<file path="config.mk">
export PLATFORM = ihp-sg13g2
export DESIGN_NAME = fifo_stream_drain
export DESIGN_NICKNAME = d
export VERILOG_FILES = /design/src/rtl/fifo_stream_pkg.sv /design/src/rtl/stream_skid_buf.sv /design/src/rtl/fifo_stream_drain.sv
export SDC_FILE = /design/constraint.sdc
export NUM_CORES = 1
export LEC_CHECK = 0
export BUFFER_PORTS_ARGS = -buffer_cell sg13g2_buf_2
export CAP_MARGIN = 25
export CORE_ASPECT_RATIO = 1.75
export CORE_MARGIN = 30
export CORE_UTILIZATION = 60
export DETAILED_ROUTE_END_ITERATION = 16
export MAX_ROUTING_LAYER = Metal4
export PLACE_DENSITY = 0.88
export RECOVER_POWER = 25
export SLEW_MARGIN = 10
export SYNTH_ARGS = -nofsm -noshare
export SYNTH_HDL_FRONTEND = slang
export SYNTH_SLANG_ARGS = --single-unit
</file>
<file path="constraint.sdc">
create_clock -name clk_i -period 1.6 [get_ports clk_i]
set_clock_uncertainty 0.05 [all_clocks]
set_input_delay 0.24 -clock clk_i [delete_from_list [all_inputs] [get_ports clk_i]]
set_output_delay 0.24 -clock clk_i [all_outputs]
set_load 0.005 [all_outputs]
</file>
<file path="src/rtl/fifo_stream_pkg.sv">
// Shared types and width helpers for the show-ahead FIFO stream drain.
// Latency: n/a (declarations only).
// Backpressure: n/a (declarations only).
package fifo_stream_pkg;

    typedef enum logic [1:0] {
        IDLE       = 2'd0,
        WAIT_BURST = 2'd1,
        DRAIN      = 2'd2
    } drain_state_t;

    // Framing flags carried alongside each buffered word.
    typedef struct packed {
        logic sop;
        logic eop;
    } frame_flags_t;

    localparam int SKID_DEPTH = 2;

    // Counter width able to hold 0..n-1, never narrower than one bit.
    function automatic int cnt_width(input int n);
        return (n <= 2) ? 1 : $clog2(n);
    endfunction

endpackage

</file>
<file path="src/rtl/stream_skid_buf.sv">
// Two-entry FIFO-ordered skid buffer between a push port and a valid/ready output.
// Latency: a pushed word is presented at the output on the next cycle.
// Backpressure: o_push_rdy drops only when both entries are full and the output is stalled.
module stream_skid_buf #(
    parameter int WIDTH = 8
) (
    input  logic             i_clk,
    input  logic             i_arst_n,
    input  logic             i_push_vld,
    input  logic [WIDTH-1:0] i_push_dat,
    output logic             o_push_rdy,
    output logic             o_pop_vld,
    output logic [WIDTH-1:0] o_pop_dat,
    input  logic             i_pop_rdy
);

    logic [WIDTH-1:0] r_head;
    logic [WIDTH-1:0] r_tail;
    logic [1:0]       r_occ;
    logic             w_push;
    logic             w_pop;

    assign o_pop_vld  = (r_occ != 2'd0);
    assign o_pop_dat  = r_head;
    // A full buffer still accepts a word when the head leaves this same cycle.
    assign o_push_rdy = (r_occ != 2'd2) || i_pop_rdy;
    assign w_pop      = o_pop_vld && i_pop_rdy;
    assign w_push     = i_push_vld && o_push_rdy;

    // Head always holds the oldest word; tail is only used when two are held.
    always_ff @(posedge i_clk or negedge i_arst_n) begin
        if (!i_arst_n) begin
            r_head <= '0;
            r_tail <= '0;
            r_occ  <= 2'd0;
        end else begin
            case (r_occ)
                2'd0: begin
                    if (w_push) begin
                        r_head <= i_push_dat;
                        r_occ  <= 2'd1;
                    end
                end
                2'd1: begin
                    if (w_push && w_pop) begin
                        r_head <= i_push_dat;
                    end else if (w_push) begin
                        r_tail <= i_push_dat;
                        r_occ  <= 2'd2;
                    end else if (w_pop) begin
                        r_occ  <= 2'd0;
                    end
                end
                default: begin
                    if (w_pop) begin
                        r_head <= r_tail;
                        if (w_push) begin
                            r_tail <= i_push_dat;
                        end else begin
                            r_occ  <= 2'd1;
                        end
                    end
                end
            endcase
        end
    end

endmodule

</file>
<file path="src/rtl/fifo_stream_drain.sv">
// Drains a show-ahead FIFO in bursts and emits the words as a framed valid/ready stream.
// Latency: word popped with rdreq in cycle N is valid on src_* in cycle N+1.
// Backpressure: src_ready_i low fills the 2-entry skid buffer, after which rdreq is withheld.
module fifo_stream_drain
    import fifo_stream_pkg::*;
#(
    parameter int DWIDTH          = 32,
    parameter int AWIDTH          = 4,
    parameter int PKT_LEN         = 8,
    parameter int BURST_THRESHOLD = 4,
    parameter int TIMEOUT         = 16
) (
    input  logic              clk_i,
    input  logic              arst_n_i,
    input  logic [DWIDTH-1:0] fifo_q_i,
    input  logic              fifo_empty_i,
    input  logic [AWIDTH:0]   fifo_usedw_i,
    output logic              fifo_rdreq_o,
    input  logic              flush_i,
    output logic [DWIDTH-1:0] src_data_o,
    output logic              src_valid_o,
    input  logic              src_ready_i,
    output logic              src_startofpacket_o,
    output logic              src_endofpacket_o,
    output logic              idle_o
);

    localparam int                WORD_W    = cnt_width(PKT_LEN);
    localparam int                TMO_W     = cnt_width(TIMEOUT);
    localparam logic [WORD_W-1:0] WORD_LAST = WORD_W'(PKT_LEN - 1);
    localparam logic [TMO_W-1:0]  TMO_LAST  = TMO_W'(TIMEOUT - 1);
    localparam logic [AWIDTH:0]   USEDW_THR = (AWIDTH + 1)'(BURST_THRESHOLD);
    localparam logic [AWIDTH:0]   USEDW_ONE = (AWIDTH + 1)'(1);

    typedef struct packed {
        logic [DWIDTH-1:0] data;
        frame_flags_t      flags;
    } skid_entry_t;

    localparam int ENTRY_W = $bits(skid_entry_t);

    drain_state_t      r_state;
    drain_state_t      w_state_nxt;
    logic [TMO_W-1:0]  r_tmo_cnt;
    logic [WORD_W-1:0] r_word_cnt;
    logic              w_room;
    logic              w_rdreq;
    logic              w_burst_ready;
    logic              w_tmo_hit;
    logic              w_src_vld;
    skid_entry_t       w_push_entry;
    skid_entry_t       w_head_entry;

    assign w_burst_ready = (fifo_usedw_i >= USEDW_THR);
    assign w_tmo_hit     = (r_tmo_cnt == TMO_LAST);
    // Pop only while draining, never from an empty FIFO, and only with skid room.
    assign w_rdreq       = (r_state == DRAIN) && !fifo_empty_i && w_room;
    assign fifo_rdreq_o  = w_rdreq;

    // Frame flags are decided at push time so they travel with the word.
    assign w_push_entry.data      = fifo_q_i;
    assign w_push_entry.flags.sop = (r_word_cnt == '0);
    assign w_push_entry.flags.eop = (r_word_cnt == WORD_LAST);

    // Next-state decision: burst start, partial-drain timeout, and drain completion.
    always_comb begin
        w_state_nxt = r_state;
        case (r_state)
            IDLE: begin
                if (!fifo_empty_i) begin
                    w_state_nxt = (w_burst_ready || flush_i) ? DRAIN : WAIT_BURST;
                end
            end
            WAIT_BURST: begin
                if (w_burst_ready || flush_i || w_tmo_hit) begin
                    w_state_nxt = DRAIN;
                end
            end
            DRAIN: begin
                if (fifo_empty_i || (w_rdreq && (fifo_usedw_i == USEDW_ONE))) begin
                    w_state_nxt = IDLE;
                end
            end
            default: begin
                w_state_nxt = IDLE;
            end
        endcase
    end

    // State register.
    always_ff @(posedge clk_i or negedge arst_n_i) begin
        if (!arst_n_i) begin
            r_state <= IDLE;
        end else begin
            r_state <= w_state_nxt;
        end
    end

    // Timeout counter runs only while staying in WAIT_BURST and clears on exit.
    always_ff @(posedge clk_i or negedge arst_n_i) begin
        if (!arst_n_i) begin
            r_tmo_cnt <= '0;
        end else if ((r_state == WAIT_BURST) && (w_state_nxt == WAIT_BURST)) begin
            r_tmo_cnt <= r_tmo_cnt + 1'b1;
        end else begin
            r_tmo_cnt <= '0;
        end
    end

    // Word position within the packet; survives across bursts and timeouts.
    always_ff @(posedge clk_i or negedge arst_n_i) begin
        if (!arst_n_i) begin
            r_word_cnt <= '0;
        end else if (w_rdreq) begin
            r_word_cnt <= (r_word_cnt == WORD_LAST) ? '0 : r_word_cnt + 1'b1;
        end
    end

    stream_skid_buf #(
        .WIDTH (ENTRY_W)
    ) u_skid (
        .i_clk      (clk_i),
        .i_arst_n   (arst_n_i),
        .i_push_vld (w_rdreq),
        .i_push_dat (w_push_entry),
        .o_push_rdy (w_room),
        .o_pop_vld  (w_src_vld),
        .o_pop_dat  (w_head_entry),
        .i_pop_rdy  (src_ready_i)
    );

    assign src_valid_o         = w_src_vld;
    assign src_data_o          = w_head_entry.data;
    assign src_startofpacket_o = w_src_vld && w_head_entry.flags.sop;
    assign src_endofpacket_o   = w_src_vld && w_head_entry.flags.eop;
    assign idle_o              = (r_state == IDLE) && !w_src_vld;

endmodule

</file>
* Word-level counts from Yosys, hierarchy flattened
Cells that the tools add are included.
** Word-level totals
- Flip-flop bits (word level) :: 79
- Bits of input ports :: 42
** Cells by class
- $add $sub $neg :: 2
- Order comparisons :: 1
- Eq/ne operators :: 13
- Mux-type cells :: 22
- Bitwise gates (word level) :: 1
- Reduce and logical (&&, ||, !) cells :: 25
** Operators by type and width (count)
- 34-bit 2-to-1 mux :: 6
- 34-bit one-hot mux with 2 select lines :: 2
- 2-bit 2-to-1 mux :: 10
- 1-bit logical AND :: 10
- 2-bit by 1-bit equality test with 1-bit output, second input constant :: 3
- 2-bit one-hot mux with 3 select lines :: 1
- 3-bit AND reduction :: 2
- 5-bit by 1-bit equality test with 1-bit output, second input constant :: 1
- 5-bit by 3-bit >= comparator with 1-bit output, second input constant :: 1
- 5-bit AND reduction :: 1
- 4-bit by 1-bit adder with 4-bit output, second input constant :: 1
- 4-bit equality test, second input constant :: 1
- 2-bit logical NOT :: 2
- 1-bit logical OR :: 4
- 4-bit 2-to-1 mux :: 1
- 2-bit by 1-bit inequality test with 1-bit output, second input constant :: 2
- 2-bit inequality test, second input constant :: 2
- 2-bit one-hot mux with 2 select lines :: 1
- 2-bit nonzero test :: 2
- 3-bit by 1-bit adder with 3-bit output, second input constant :: 1
- 3-bit equality test, second input constant :: 1
- 3-bit logical NOT :: 1
- 3-bit 2-to-1 mux :: 1
- 3-bit by 1-bit inequality test with 1-bit output, second input constant :: 1
- 5 further kinds :: 6

* Logic depth before layout (Yosys ltp)
Gate-level depths: netlist of run 1.
- Depth after elaboration :: 10
- Depth in mapped cells :: 7
- Mapped depth without buffers :: 4

* Hierarchy
Synthesis of run 1 repeated with hierarchy kept, for this count alone.
** Unflattened totals
- Cell total of the unflattened synthesis :: 449
- Area total of the unflattened synthesis :: 8019.6 µm²
** By module, submodules not included
- stream_skid_buf :: times used 1, cells an instance 405, area each 7221.3 µm², seq. area each 3429.2 µm²
- fifo_stream_drain :: times used 1, cells an instance 44, area each 798.3 µm², seq. area each 440.9 µm²

* Least setup slack after synthesis of run 1
Ideal clock, no wire load.
- Path kind :: input to register
- Start :: in fifo_empty_i
- End :: reg u_skid.r_head[10] (netlist: u_skid.o_pop_dat[10])
- Setup time :: 122 ps
- Arrival time :: 914 ps
- Setup slack :: 514 ps
- Stages :: 6
- Path buffers :: 2
- Path through :: nor2_2 -> nand2_2 -> a22oi_1 -> buf_8 -> buf_16 -> mux2_1
** Between the ends
- Word-level cells in the longest chain between the ends :: 7
** RTL lines
- from (decl) :: line fifo_stream_drain.sv:16 : input logic fifo_empty_i,
- 1-bit logical NOT *
- 1-bit logical AND * (2 in series) :: line fifo_stream_drain.sv:57 : assign w_rdreq = (r_state == DRAIN) && !fifo_empty_i && w_room;
- 1-bit logical AND * :: line stream_skid_buf.sv:28 : assign w_push = i_push_vld && o_push_rdy;
- 1-bit logical AND :: line stream_skid_buf.sv:45 : if (w_push && w_pop) begin
- 2-bit by 1-bit inequality test with 1-bit output (no source line)
- 3-bit AND reduction (no source line) *
- to (signal assigned) :: line stream_skid_buf.sv:40 : r_head <= i_push_dat;
- to (signal assigned) :: line stream_skid_buf.sv:46 : r_head <= i_push_dat;
- to (signal assigned) :: line stream_skid_buf.sv:56 : r_head <= r_tail;
- to (decl) :: line stream_skid_buf.sv:17 : logic [WIDTH-1:0] r_head;
Every way passes the cells marked *; elsewhere a longest branch is shown, timed or not.
A chain may end at the register's enable or synchronous reset.

* Worst setup path in the final report of run 1
- Start :: reg u_skid.r_occ[1]
- End :: out fifo_rdreq_o
** Between the ends
- Word-level cells in the longest chain between the ends :: 3
** RTL lines
- from (decl) :: line stream_skid_buf.sv:19 : logic [1:0] r_occ;
- from (signal assigned) :: line stream_skid_buf.sv:35 : r_occ <= 2'd0;
- from (signal assigned) :: line stream_skid_buf.sv:41 : r_occ <= 2'd1;
- from (signal assigned) :: line stream_skid_buf.sv:49 : r_occ <= 2'd2;
- 2-bit inequality test :: line stream_skid_buf.sv:26 : assign o_push_rdy = (r_occ != 2'd2) || i_pop_rdy;
- 1-bit logical OR :: line stream_skid_buf.sv:26
- 1-bit logical AND :: line fifo_stream_drain.sv:57
- to (decl) :: line fifo_stream_drain.sv:18 : output logic fifo_rdreq_o,
Every way passes these cells.

==> flow_summary.yaml, run 1 <==
status:
  status: "finished with violations"
  violations: "fanout limit"
routing:
  drtIter0Drc: 65
  vias: 2159
  wire_per_inst_um: 31.7
  drt_wl_total_um: 11500
  drc: 0
  via_per_inst: 5.93
  dr.pass1.iters: 4
  ant_nets: 0
cells_and_area:
  diodes: 0
  multi_input_area_um2: 2370
  nets: 407
  final_cell_mix: "mux2_1 (98), buf_2 (83), dfrbpq_1 (79)"
  layout-drive-gt1-share: 0.305
  fill_cells: 465
  final_common_cell: "mux2_1"
  utilization: 0.712
  regArea_um2: 3870
  syn2layout_area_growth_pct: 16.5
  stdcell_count: 364
place:
  hpwl_um: 9490
  pre_cts_ws_ns: 0.262
  dp.cells: 346
  portBuffers: 78
  gp_congestion: 0.648
synthesis:
  synth_area_leaders: "dfrbpq_1 (56%), mux2_1 (26%), buf_16 (4.0%)"
  synth_area_per_cell_um2: 24.5
  yosysUniqueCellTypes: 25
  netlist_instances: 280
  ys.flop_type: "dfrbpq_1"
  ys_warn_count: 1
  syn-num-nets: 322
  yosysSeqAreaShare: 0.565
  yosys.area.top_type: "dfrbpq_1"
  yosys.area.top_type_share: 0.565
  synth.ff_latch_count: 79
  syn_area_um2: 6850
global_route:
  grt_pass1_wl_um: 17300
  grtUsageTotal: 0.0806
  antenna_found_initial: 0
  grt_max_degree: 17
  grt-ovfl-total: 0
  grt_pass1_vias: 2356
critical_path:
  slowest_stage: "dfrbpq_1"
  worstSetupEndpointType: "output port"
  path_cells: "inv_1 > nor3_2 > nor2_1 > buf_2"
  critical-path-top-delay-family: "simple AND/OR/NAND/NOR gates"
  critPathLaunchType: "register"
  slowest_delay_ns: 0.24
  crit_buf_inv: 2
  cp.arrival_ns: 1.11
  cp_max_fo: 7
  worst_ep_required_time_ns: 1.31
  criticalPathCategory: "reg -> out"
clock_tree:
  clockBufferDepth: 2
  clk_latency_ns: 0.29
  clkTransAtPathRegs_ns: 0.03
  hold_buffers: 0
  cts_max_level: 4
  cts_buffers: 17
  ctsResizeCount: 0
  post-cts-setup-buffers: 0
  root_buffer: "buf_8"
  cts_tree: "done"
  cts_num_sinks: 79
floorplan:
  die_w_um: 141
  ios: 79
  num_tap_cells: 0
  rows: 37
  start_util: 0.611
  die_h_um: 201
  die_area_um2: 28400
  core_area_um2: 11200
sta:
  report.final.slew_viol_count: 0
  clock.fmax_mhz: 712
  slew_headroom: 0.895
  drv_fanout: 1
  hold_ws_ns: 0.0994
  period_needed_ns: 1.40
  min_period_over_period: 0.878
  finalWorstSetupSlack_ns: 0.196
  hold_violations: 0
  setup_violations: 0
  fin_setup_tns_ns: 0
  rsz0062_at_grt: "false"
  worst_pin_slew_ns: 0.263
power_and_ir_drop:
  irDropWorstVdd_mv: 5.86
  cellLeakagePower_uw: 0.272
  p_per_area_nw_per_um2: 974
hold_path:
  hp-class: "in -> reg"
job:
  drv_cap: 0
## kinds of logic (layout without fill, tap and decap cells)
group | Yosys count | count (layout) | share of synthesized area
mux | 103 | 103 | 0.274
compound gates | 8 | 8 | 0.0114
simple gates | 35 | 35 | 0.0463
xor+xnor | 6 | 6 | 0.0127
buf+inv | 49 | 133 | 0.0911
flops | 79 | 79 | 0.565
## layer usage
layer   global-route usage  routed length (um)
Metal2               0.163                6910
Metal3              0.0761                4270
Metal4             0.00443                 349
Metal5                   -                   0
## metrics by stage
step,power (uW),instance area [um2]
after detailed placement,5750,7230
after global routing,8100,7980
after global placement,5680,7230
after floorplan,5340,6850
final,7770,7980
after CTS,7860,7990
## report_power, final
group,internal (uW),total (uW),switching [uW]
Combinational,965,1490,529
Clock,1490,2090,593
Sequential,3880,4190,307
## path summary, 6_finish.rpt
| kind | from | to | slack [ns] | cells past startpoint |
|---|---|---|---|---|
| worst max-delay path | u_skid.r_occ[1]$_DFFE_PN0P_ | fifo_rdreq_o | 0.20 | 4 |
| worst min-delay path | fifo_q_i[9] | u_skid.r_tail[11]$_DFFE_PN0P_ | 0.1 | 2 |
| worst max register to register | u_skid.r_occ[1]$_DFFE_PN0P_ | u_skid.o_pop_dat[28]$_DFFE_PN0P_ | 0.26 | 5 |
| worst min register to register | r_word_cnt[1]$_DFFE_PN0P_ | r_word_cnt[1]$_DFFE_PN0P_ | 0.25 | 1 |
| max in group asynchronous | arst_n_i | u_skid.r_tail[4]$_DFFE_PN0P_ | 0.75 | 3 |
| min in group asynchronous | arst_n_i | u_skid.o_pop_dat[3]$_DFFE_PN0P_ | 0.34 | 2 |
## registers in the layout (all words and copies together), names as in the netlist
name and cells:
u_skid.o_pop_dat 34, r_word_cnt 3, u_skid.r_tail 34, u_skid.r_occ 2, r_state 2, r_tmo_cnt 4
## synth_stat cells (3+ instances only)
library cell and instances:
mux2_1 98, dfrbpq_1 79, buf_1 35, nor3_1 7
buf_16 6, nor2_1 6, inv_1 5, mux2_2 5
nand2_1 5, o21ai_1 4, xor2_1 4, buf_8 3
nand2b_1 3, nand3_1 3, nor2b_1 3
## layout make-up
cell class,count,area share
Sequential cell,79,0.485
Multi-Input combinational cell,152,0.297
Timing Repair Buffer,110,0.121
Clock buffer,17,0.0939
Inverter,5,0.00341
Clock inverter,1,0.000682
(Power assumes the default switching activity.)
==> run 2, diff against run 1 <==
Settings changed: CORE_UTILIZATION 60 to 61, PLACE_DENSITY 0.88 to 0.87, SYNTH_HIERARCHICAL from default to 1.
==> run 2 against run 1 <==
  * Critical path type unchanged
  * Sequential cell count is the same
  * Highest routed layer unchanged
  * Hold slack lost 0.017 ns
  * The flow still finishes with violations (fanout limit)
  * Critical path depth grew 1
  * Register-to-register slack lost 0.10 ns
==> flow_summary.yaml, run 2 <==
synthesis:
  yosys.area.top_type: "dfrbpq_1"
  synth_common_cells: "dfrbpq_1 (79), mux2_1 (68), a21oi_1 (58)"
  yosysSeqAreaShare: 0.483
  syn-num-nets: 491
  syn_area_um2: 8020
  yosysMostFrequentCell: "dfrbpq_1"
  ys_warn_count: 4
  synth_area_leaders: "dfrbpq_1 (48%), mux2_1 (15%), a21oi_1 (6.6%)"
  synth_area_per_cell_um2: 17.9
  yosys.area.top_type_share: 0.483
  yosysUniqueCellTypes: 30
  ys.flop_type: "dfrbpq_1"
  netlist_instances: 449
  synth.ff_latch_count: 79
clock_tree:
  post-cts-setup-buffers: 0
  cts_buffers: 17
  clk_latency_ns: 0.30
  cts_max_level: 4
  root_buffer: "buf_8"
  cts_tree: "done"
  clockBufferDepth: 2
  cts_num_sinks: 79
  clkTransAtPathRegs_ns: 0.03
power_and_ir_drop:
  p_total_uw: 7450
  p_int_uw: 5880
  cellLeakagePower_uw: 0.296
  switching_share: 0.211
  p_comb_frac: 0.212
  switchingPower_uw: 1570
  irDropWorstVdd_mv: 5.85
  power_frac_clock: 0.284
  seqPwrFrac: 0.505
  p_per_area_nw_per_um2: 788
place:
  portBuffers: 78
  gp_congestion: 0.647
  pre_cts_ws_ns: 0.0482
  hpwl_um: 13100
routing:
  drt_wl_total_um: 16700
  vias: 3826
  wl_metal3_um: 6220
  highest_layer: "Metal4"
  ant_nets: 0
  drc: 0
  wl_metal4_um: 1020
  wl_metal2_um: 9470
  drtIter0Drc: 350
  via_per_inst: 6.67
  dr.pass1.iters: 5
  wire_per_inst_um: 29.1
global_route:
  grt_pass1_wl_um: 25600
  grt-ovfl-total: 0
  grt_pass1_vias: 3691
  antenna_found_initial: 0
  grtUsageTotal: 0.102
  grt_max_degree: 17
cells_and_area:
  multi_input_area_um2: 3630
  regArea_um2: 3870
  final_cell_mix: "buf_2 (80), dfrbpq_1 (79), mux2_1 (68)"
  layout-drive-gt1-share: 0.179
  syn2layout_area_growth_pct: 18.0
  final_common_cell: "buf_2"
  diodes: 0
  fill_cells: 587
  nets: 617
critical_path:
  criticalPathCategory: "reg -> out"
  critPathLaunchType: "register"
  slowest_stage: "dfrbpq_1"
  cp_max_fo: 7
  path_cells: "nor2_2 > and3_2 > buf_2 > buf_4 > buf_2"
  cpMostUsedCell: "buf_2"
  slowest_delay_ns: 0.21
  cp.arrival_ns: 1.21
  worst_ep_required_time_ns: 1.31
  worstSetupEndpointType: "output port"
floorplan:
  rows: 40
  die_area_um2: 31000
  num_tap_cells: 0
  ios: 79
  die_h_um: 212
  die_w_um: 147
  core_area_um2: 13100
  start_util: 0.614
status:
  violations: "fanout limit"
  status: "finished with violations"
hold_path:
  hp-class: "in -> reg"
sta:
  report.final.slew_viol_count: 0
  period_needed_ns: 1.50
  finalWorstSetupSlack_ns: 0.0966
  hold_ws_ns: 0.0821
  setup_violations: 0
  min_period_over_period: 0.940
  clock.fmax_mhz: 665
  slew_headroom: 0.900
  drv_fanout: 1
  worst_pin_slew_ns: 0.251
  hold_violations: 0
job:
  drv_cap: 0
run 2: changes by cell type after synthesis, moves of 6 or more:
cell and delta:
o21ai_1 +34, nand2_1 +8, nor2_1 +13, nor3_1 +34, mux2_1 -30, buf_1 -23
nand2b_1 +27, buf_4 +6, and2_1 +8, or2_1 +30, a21oi_1 +56, buf_2 +10
run 2: repair_timing:
item / in CTS / in global routing
gates cloned: 0 / 0
hold buffers: 0 / 0
endpoints found under the setup margin: 1 / 1
resized for setup: 1 / 2
run 2: path summary, 6_finish.rpt:
path,to,cells after the start,slack (ns),start
min in group asynchronous,r_tmo_cnt[0]$_DFF_PN0_,2,0.29,arst_n_i
max in group asynchronous,u_skid/o_pop_dat[23]$_DFFE_PN0P_,3,0.87,arst_n_i
hold / removal,u_skid/r_tail[17]$_DFFE_PN0P_,3,0.08,fifo_q_i[15]
setup / recovery,fifo_rdreq_o,5,0.1,r_state[0]$_DFF_PN0_
hold reg to reg,u_skid/r_tail[17]$_DFFE_PN0P_,2,0.26,u_skid/r_tail[17]$_DFFE_PN0P_
setup reg to reg,u_skid/r_tail[19]$_DFFE_PN0P_,8,0.16,r_state[0]$_DFF_PN0_
run 2: logic make-up (layout without fill, tap and decap cells):
kind of cell / Yosys count / after routing / share of synthesized area
AND/OR/NAND/NOR: 159 / 159 / 0.176
AO/OA/AOI/OAI: 98 / 98 / 0.112
flip-flops: 79 / 79 / 0.483
multiplexers: 68 / 68 / 0.154
buffers and inverters: 39 / 164 / 0.0647
XOR/XNOR: 6 / 6 / 0.0109
run 2: layer usage:
layer,global-route usage,vias to the layer above
Metal1,-,1878
Metal2,0.208,1760
Metal3,0.0954,188
Metal4,0.00393,0
Metal5,-,-
run 2: stage by stage:
| step | util | std cells | instance area [um2] | setup TNS, ns |
|---|---|---|---|---|
| 3_3_place_gp | 0.666 | 556 | 8700 | 0 |
| 6_report | 0.724 | 574 | 9460 | 0 |
| 3_5_place_dp | 0.666 | 556 | 8700 | 0 |
| 2_1_floorplan | - | 449 | 8020 | 0 |
| 5_1_grt | 0.724 | 574 | 9460 | -0.000465 |
| 4_1_cts | 0.724 | 574 | 9460 | 0 |
run 2: final cells by class:
cell class	instances	area share
flip-flops and latches	79	0.409
multi-input cells	331	0.384
repair buffers	142	0.125
clock buffers	17	0.0792
inverters	4	0.00249
clock inverters	1	0.000575
run 2: worst max-delay path: cells and delay by family (launching register included):
family        cells  cell delay, ns
simple gates      2            0.33
buf+inv           3            0.36
flops             1            0.21
run 2: power groups by stage:
stage | Combinational (uW) | Clock [uW] | Sequential, uW
finish | 1580 | 2110 | 3760
global route | 1740 | 2220 | 3820
CTS | 1600 | 2140 | 3770
detailed placement | 1580 | 0 | 3780
global placement | 1520 | 0 | 3760
floorplan | 1030 | 0 | 3730
==> run 3, diff against run 2 <==
Clock period 1.6 ns to 1.85 ns, I/O delays scaled along.
==> run 3 against run 2 <==
  * The run still ends with fanout limit unresolved
  * First-iteration DRC count is 10% lower
  * Total power is 13% lower
  * Critical path depth is 3 higher
  * Clock power is 13% lower
  * Sequential share of layout area is 0.15 points higher
  * Non-clock buffer count is 4 lower
  * Combinational power is 13% lower
==> flow_summary.yaml, run 3 (synthesized netlist as in run 2, its figures left out) <==
critical_path:
  criticalPathCategory: "reg -> reg"
  reg2regPathDepth: 8
  worst_ep_required_time_ns: 1.97
  cp.arrival_ns: 1.64
  worstSetupEndpointType: "register"
  rrSetupSlack_ns: 0.33
  cp_max_fo: 8
  critPathLaunchType: "register"
sta:
  min_period_over_period: 0.820
  slew_headroom: 0.907
  period_needed_ns: 1.52
  setup_violations: 0
  rsz0062_at_grt: "false"
  drv_fanout: 1
  hold_violations: 0
  fin_setup_tns_ns: 0
  worst_pin_slew_ns: 0.234
  clock.fmax_mhz: 659
  report.final.slew_viol_count: 0
  finalWorstSetupSlack_ns: 0.332
power_and_ir_drop:
  power_frac_clock: 0.285
  switching_share: 0.212
  p_int_uw: 5080
  cellLeakagePower_uw: 0.304
  p_comb_frac: 0.212
  seqPwrFrac: 0.504
  irDropWorstVdd_mv: 7.09
  switchingPower_uw: 1370
  p_per_area_nw_per_um2: 684
place:
  hpwl_um: 13000
  place_area_um2: 8670
  portBuffers: 78
  gp_congestion: 0.646
  pre_cts_ws_ns: 0.192
cells_and_area:
  diodes: 0
  layout-drive-gt1-share: 0.181
  final_common_cell: "buf_2"
  final_cell_mix: "buf_2 (81), dfrbpq_1 (79), mux2_1 (68)"
  fin_area_um2: 9430
  syn2layout_area_growth_pct: 17.6
  nets: 613
routing:
  drt_wl_total_um: 16700
  wire_per_inst_um: 29.2
  ant_nets: 0
  wl_metal3_um: 6240
  via_per_inst: 6.55
  dr.pass1.iters: 5
  wl_metal2_um: 9440
  wl_metal4_um: 997
  vias: 3736
  drc: 0
  drtIter0Drc: 314
clock_tree:
  cts_max_level: 4
  ctsResizeCount: 0
  clockBufferDepth: 2
  clk_latency_ns: 0.29
  root_buffer: "buf_8"
  clkTransAtPathRegs_ns: 0.03
  post-cts-setup-buffers: 0
  cts_buffers: 17
  cts_num_sinks: 79
  cts_tree: "done"
  hold_buffers: 0
hold_path:
  hp-class: "in -> reg"
  hold_path_depth: 3
floorplan:
  rows: 40
  start_util: 0.614
  num_tap_cells: 0
  ios: 79
  die_area_um2: 31000
  die_w_um: 147
  die_h_um: 212
  core_area_um2: 13100
global_route:
  antenna_found_initial: 0
  grtUsageTotal: 0.102
  grt_pass1_wl_um: 25700
  grt_pass1_vias: 3682
  grt-ovfl-total: 0
  grt_max_degree: 17
status:
  status: "finished with violations"
  violations: "fanout limit"
job:
  drv_cap: 0
## run 3: through the flow
stage / std cells / total power [uW] / hold slack [ns] / utilization
finish: 570 / 6450 / 0.119 / 0.722
global route: 570 / 6730 / 0.0910 / 0.722
floorplan: 449 / 4120 / 0.217 / -
CTS: 570 / 6500 / 0.114 / 0.722
detailed placement: 552 / 4640 / 0.241 / 0.664
global placement: 552 / 4570 / 0.231 / 0.664
## run 3: per-layer routing
metal | global-route usage | part of all wire | vias up
Metal5 | - | 0 | -
Metal4 | 0.00481 | 0.060 | 0
Metal3 | 0.0983 | 0.37 | 176
Metal2 | 0.204 | 0.57 | 1686
Metal1 | - | - | 1874
## run 3: worst paths after layout
check                                              start                               to
hold reg to reg            u_skid/r_tail[17]$_DFFE_PN0P_    u_skid/r_tail[17]$_DFFE_PN0P_
hold / removal                              fifo_q_i[15]    u_skid/r_tail[17]$_DFFE_PN0P_
min in group asynchronous                       arst_n_i  u_skid/o_pop_dat[2]$_DFFE_PN0P_
max in group asynchronous                       arst_n_i    u_skid/r_tail[23]$_DFFE_PN0P_
setup reg to reg                    r_state[0]$_DFF_PN0_    u_skid/r_tail[13]$_DFFE_PN0P_
setup / recovery                    r_state[0]$_DFF_PN0_    u_skid/r_tail[13]$_DFFE_PN0P_
## run 3: final cells by class
type / instances / area (um2)
flip-flops and latches: 79 / 3870
fillers: 560 / 3640
multi-input cells: 331 / 3630
repair buffers: 138 / 1150
clock buffers: 17 / 749
inverters: 4 / 23.6
clock inverters: 1 / 5.44
## run 3: critical path: stages (launching register included)
cell and delay [ns]:
dfrbpq_1 0.22, nor2_2 0.12, and3_2 0.21, buf_1 0.12, buf_1 0.16, buf_1 0.20
a21oi_1 0.12, or2_1 0.12, a21oi_1 0.07
## run 3: power by group through the flow
| stage | registers (uW) | logic, uW | clock network (uW) |
|---|---|---|---|
| after floorplan | 3220 | 893 | 0 |
| after global placement | 3250 | 1310 | 0 |
| after detailed placement | 3270 | 1370 | 0 |
| after CTS | 3250 | 1390 | 1850 |
| after global routing | 3300 | 1510 | 1930 |
| final | 3250 | 1370 | 1840 |
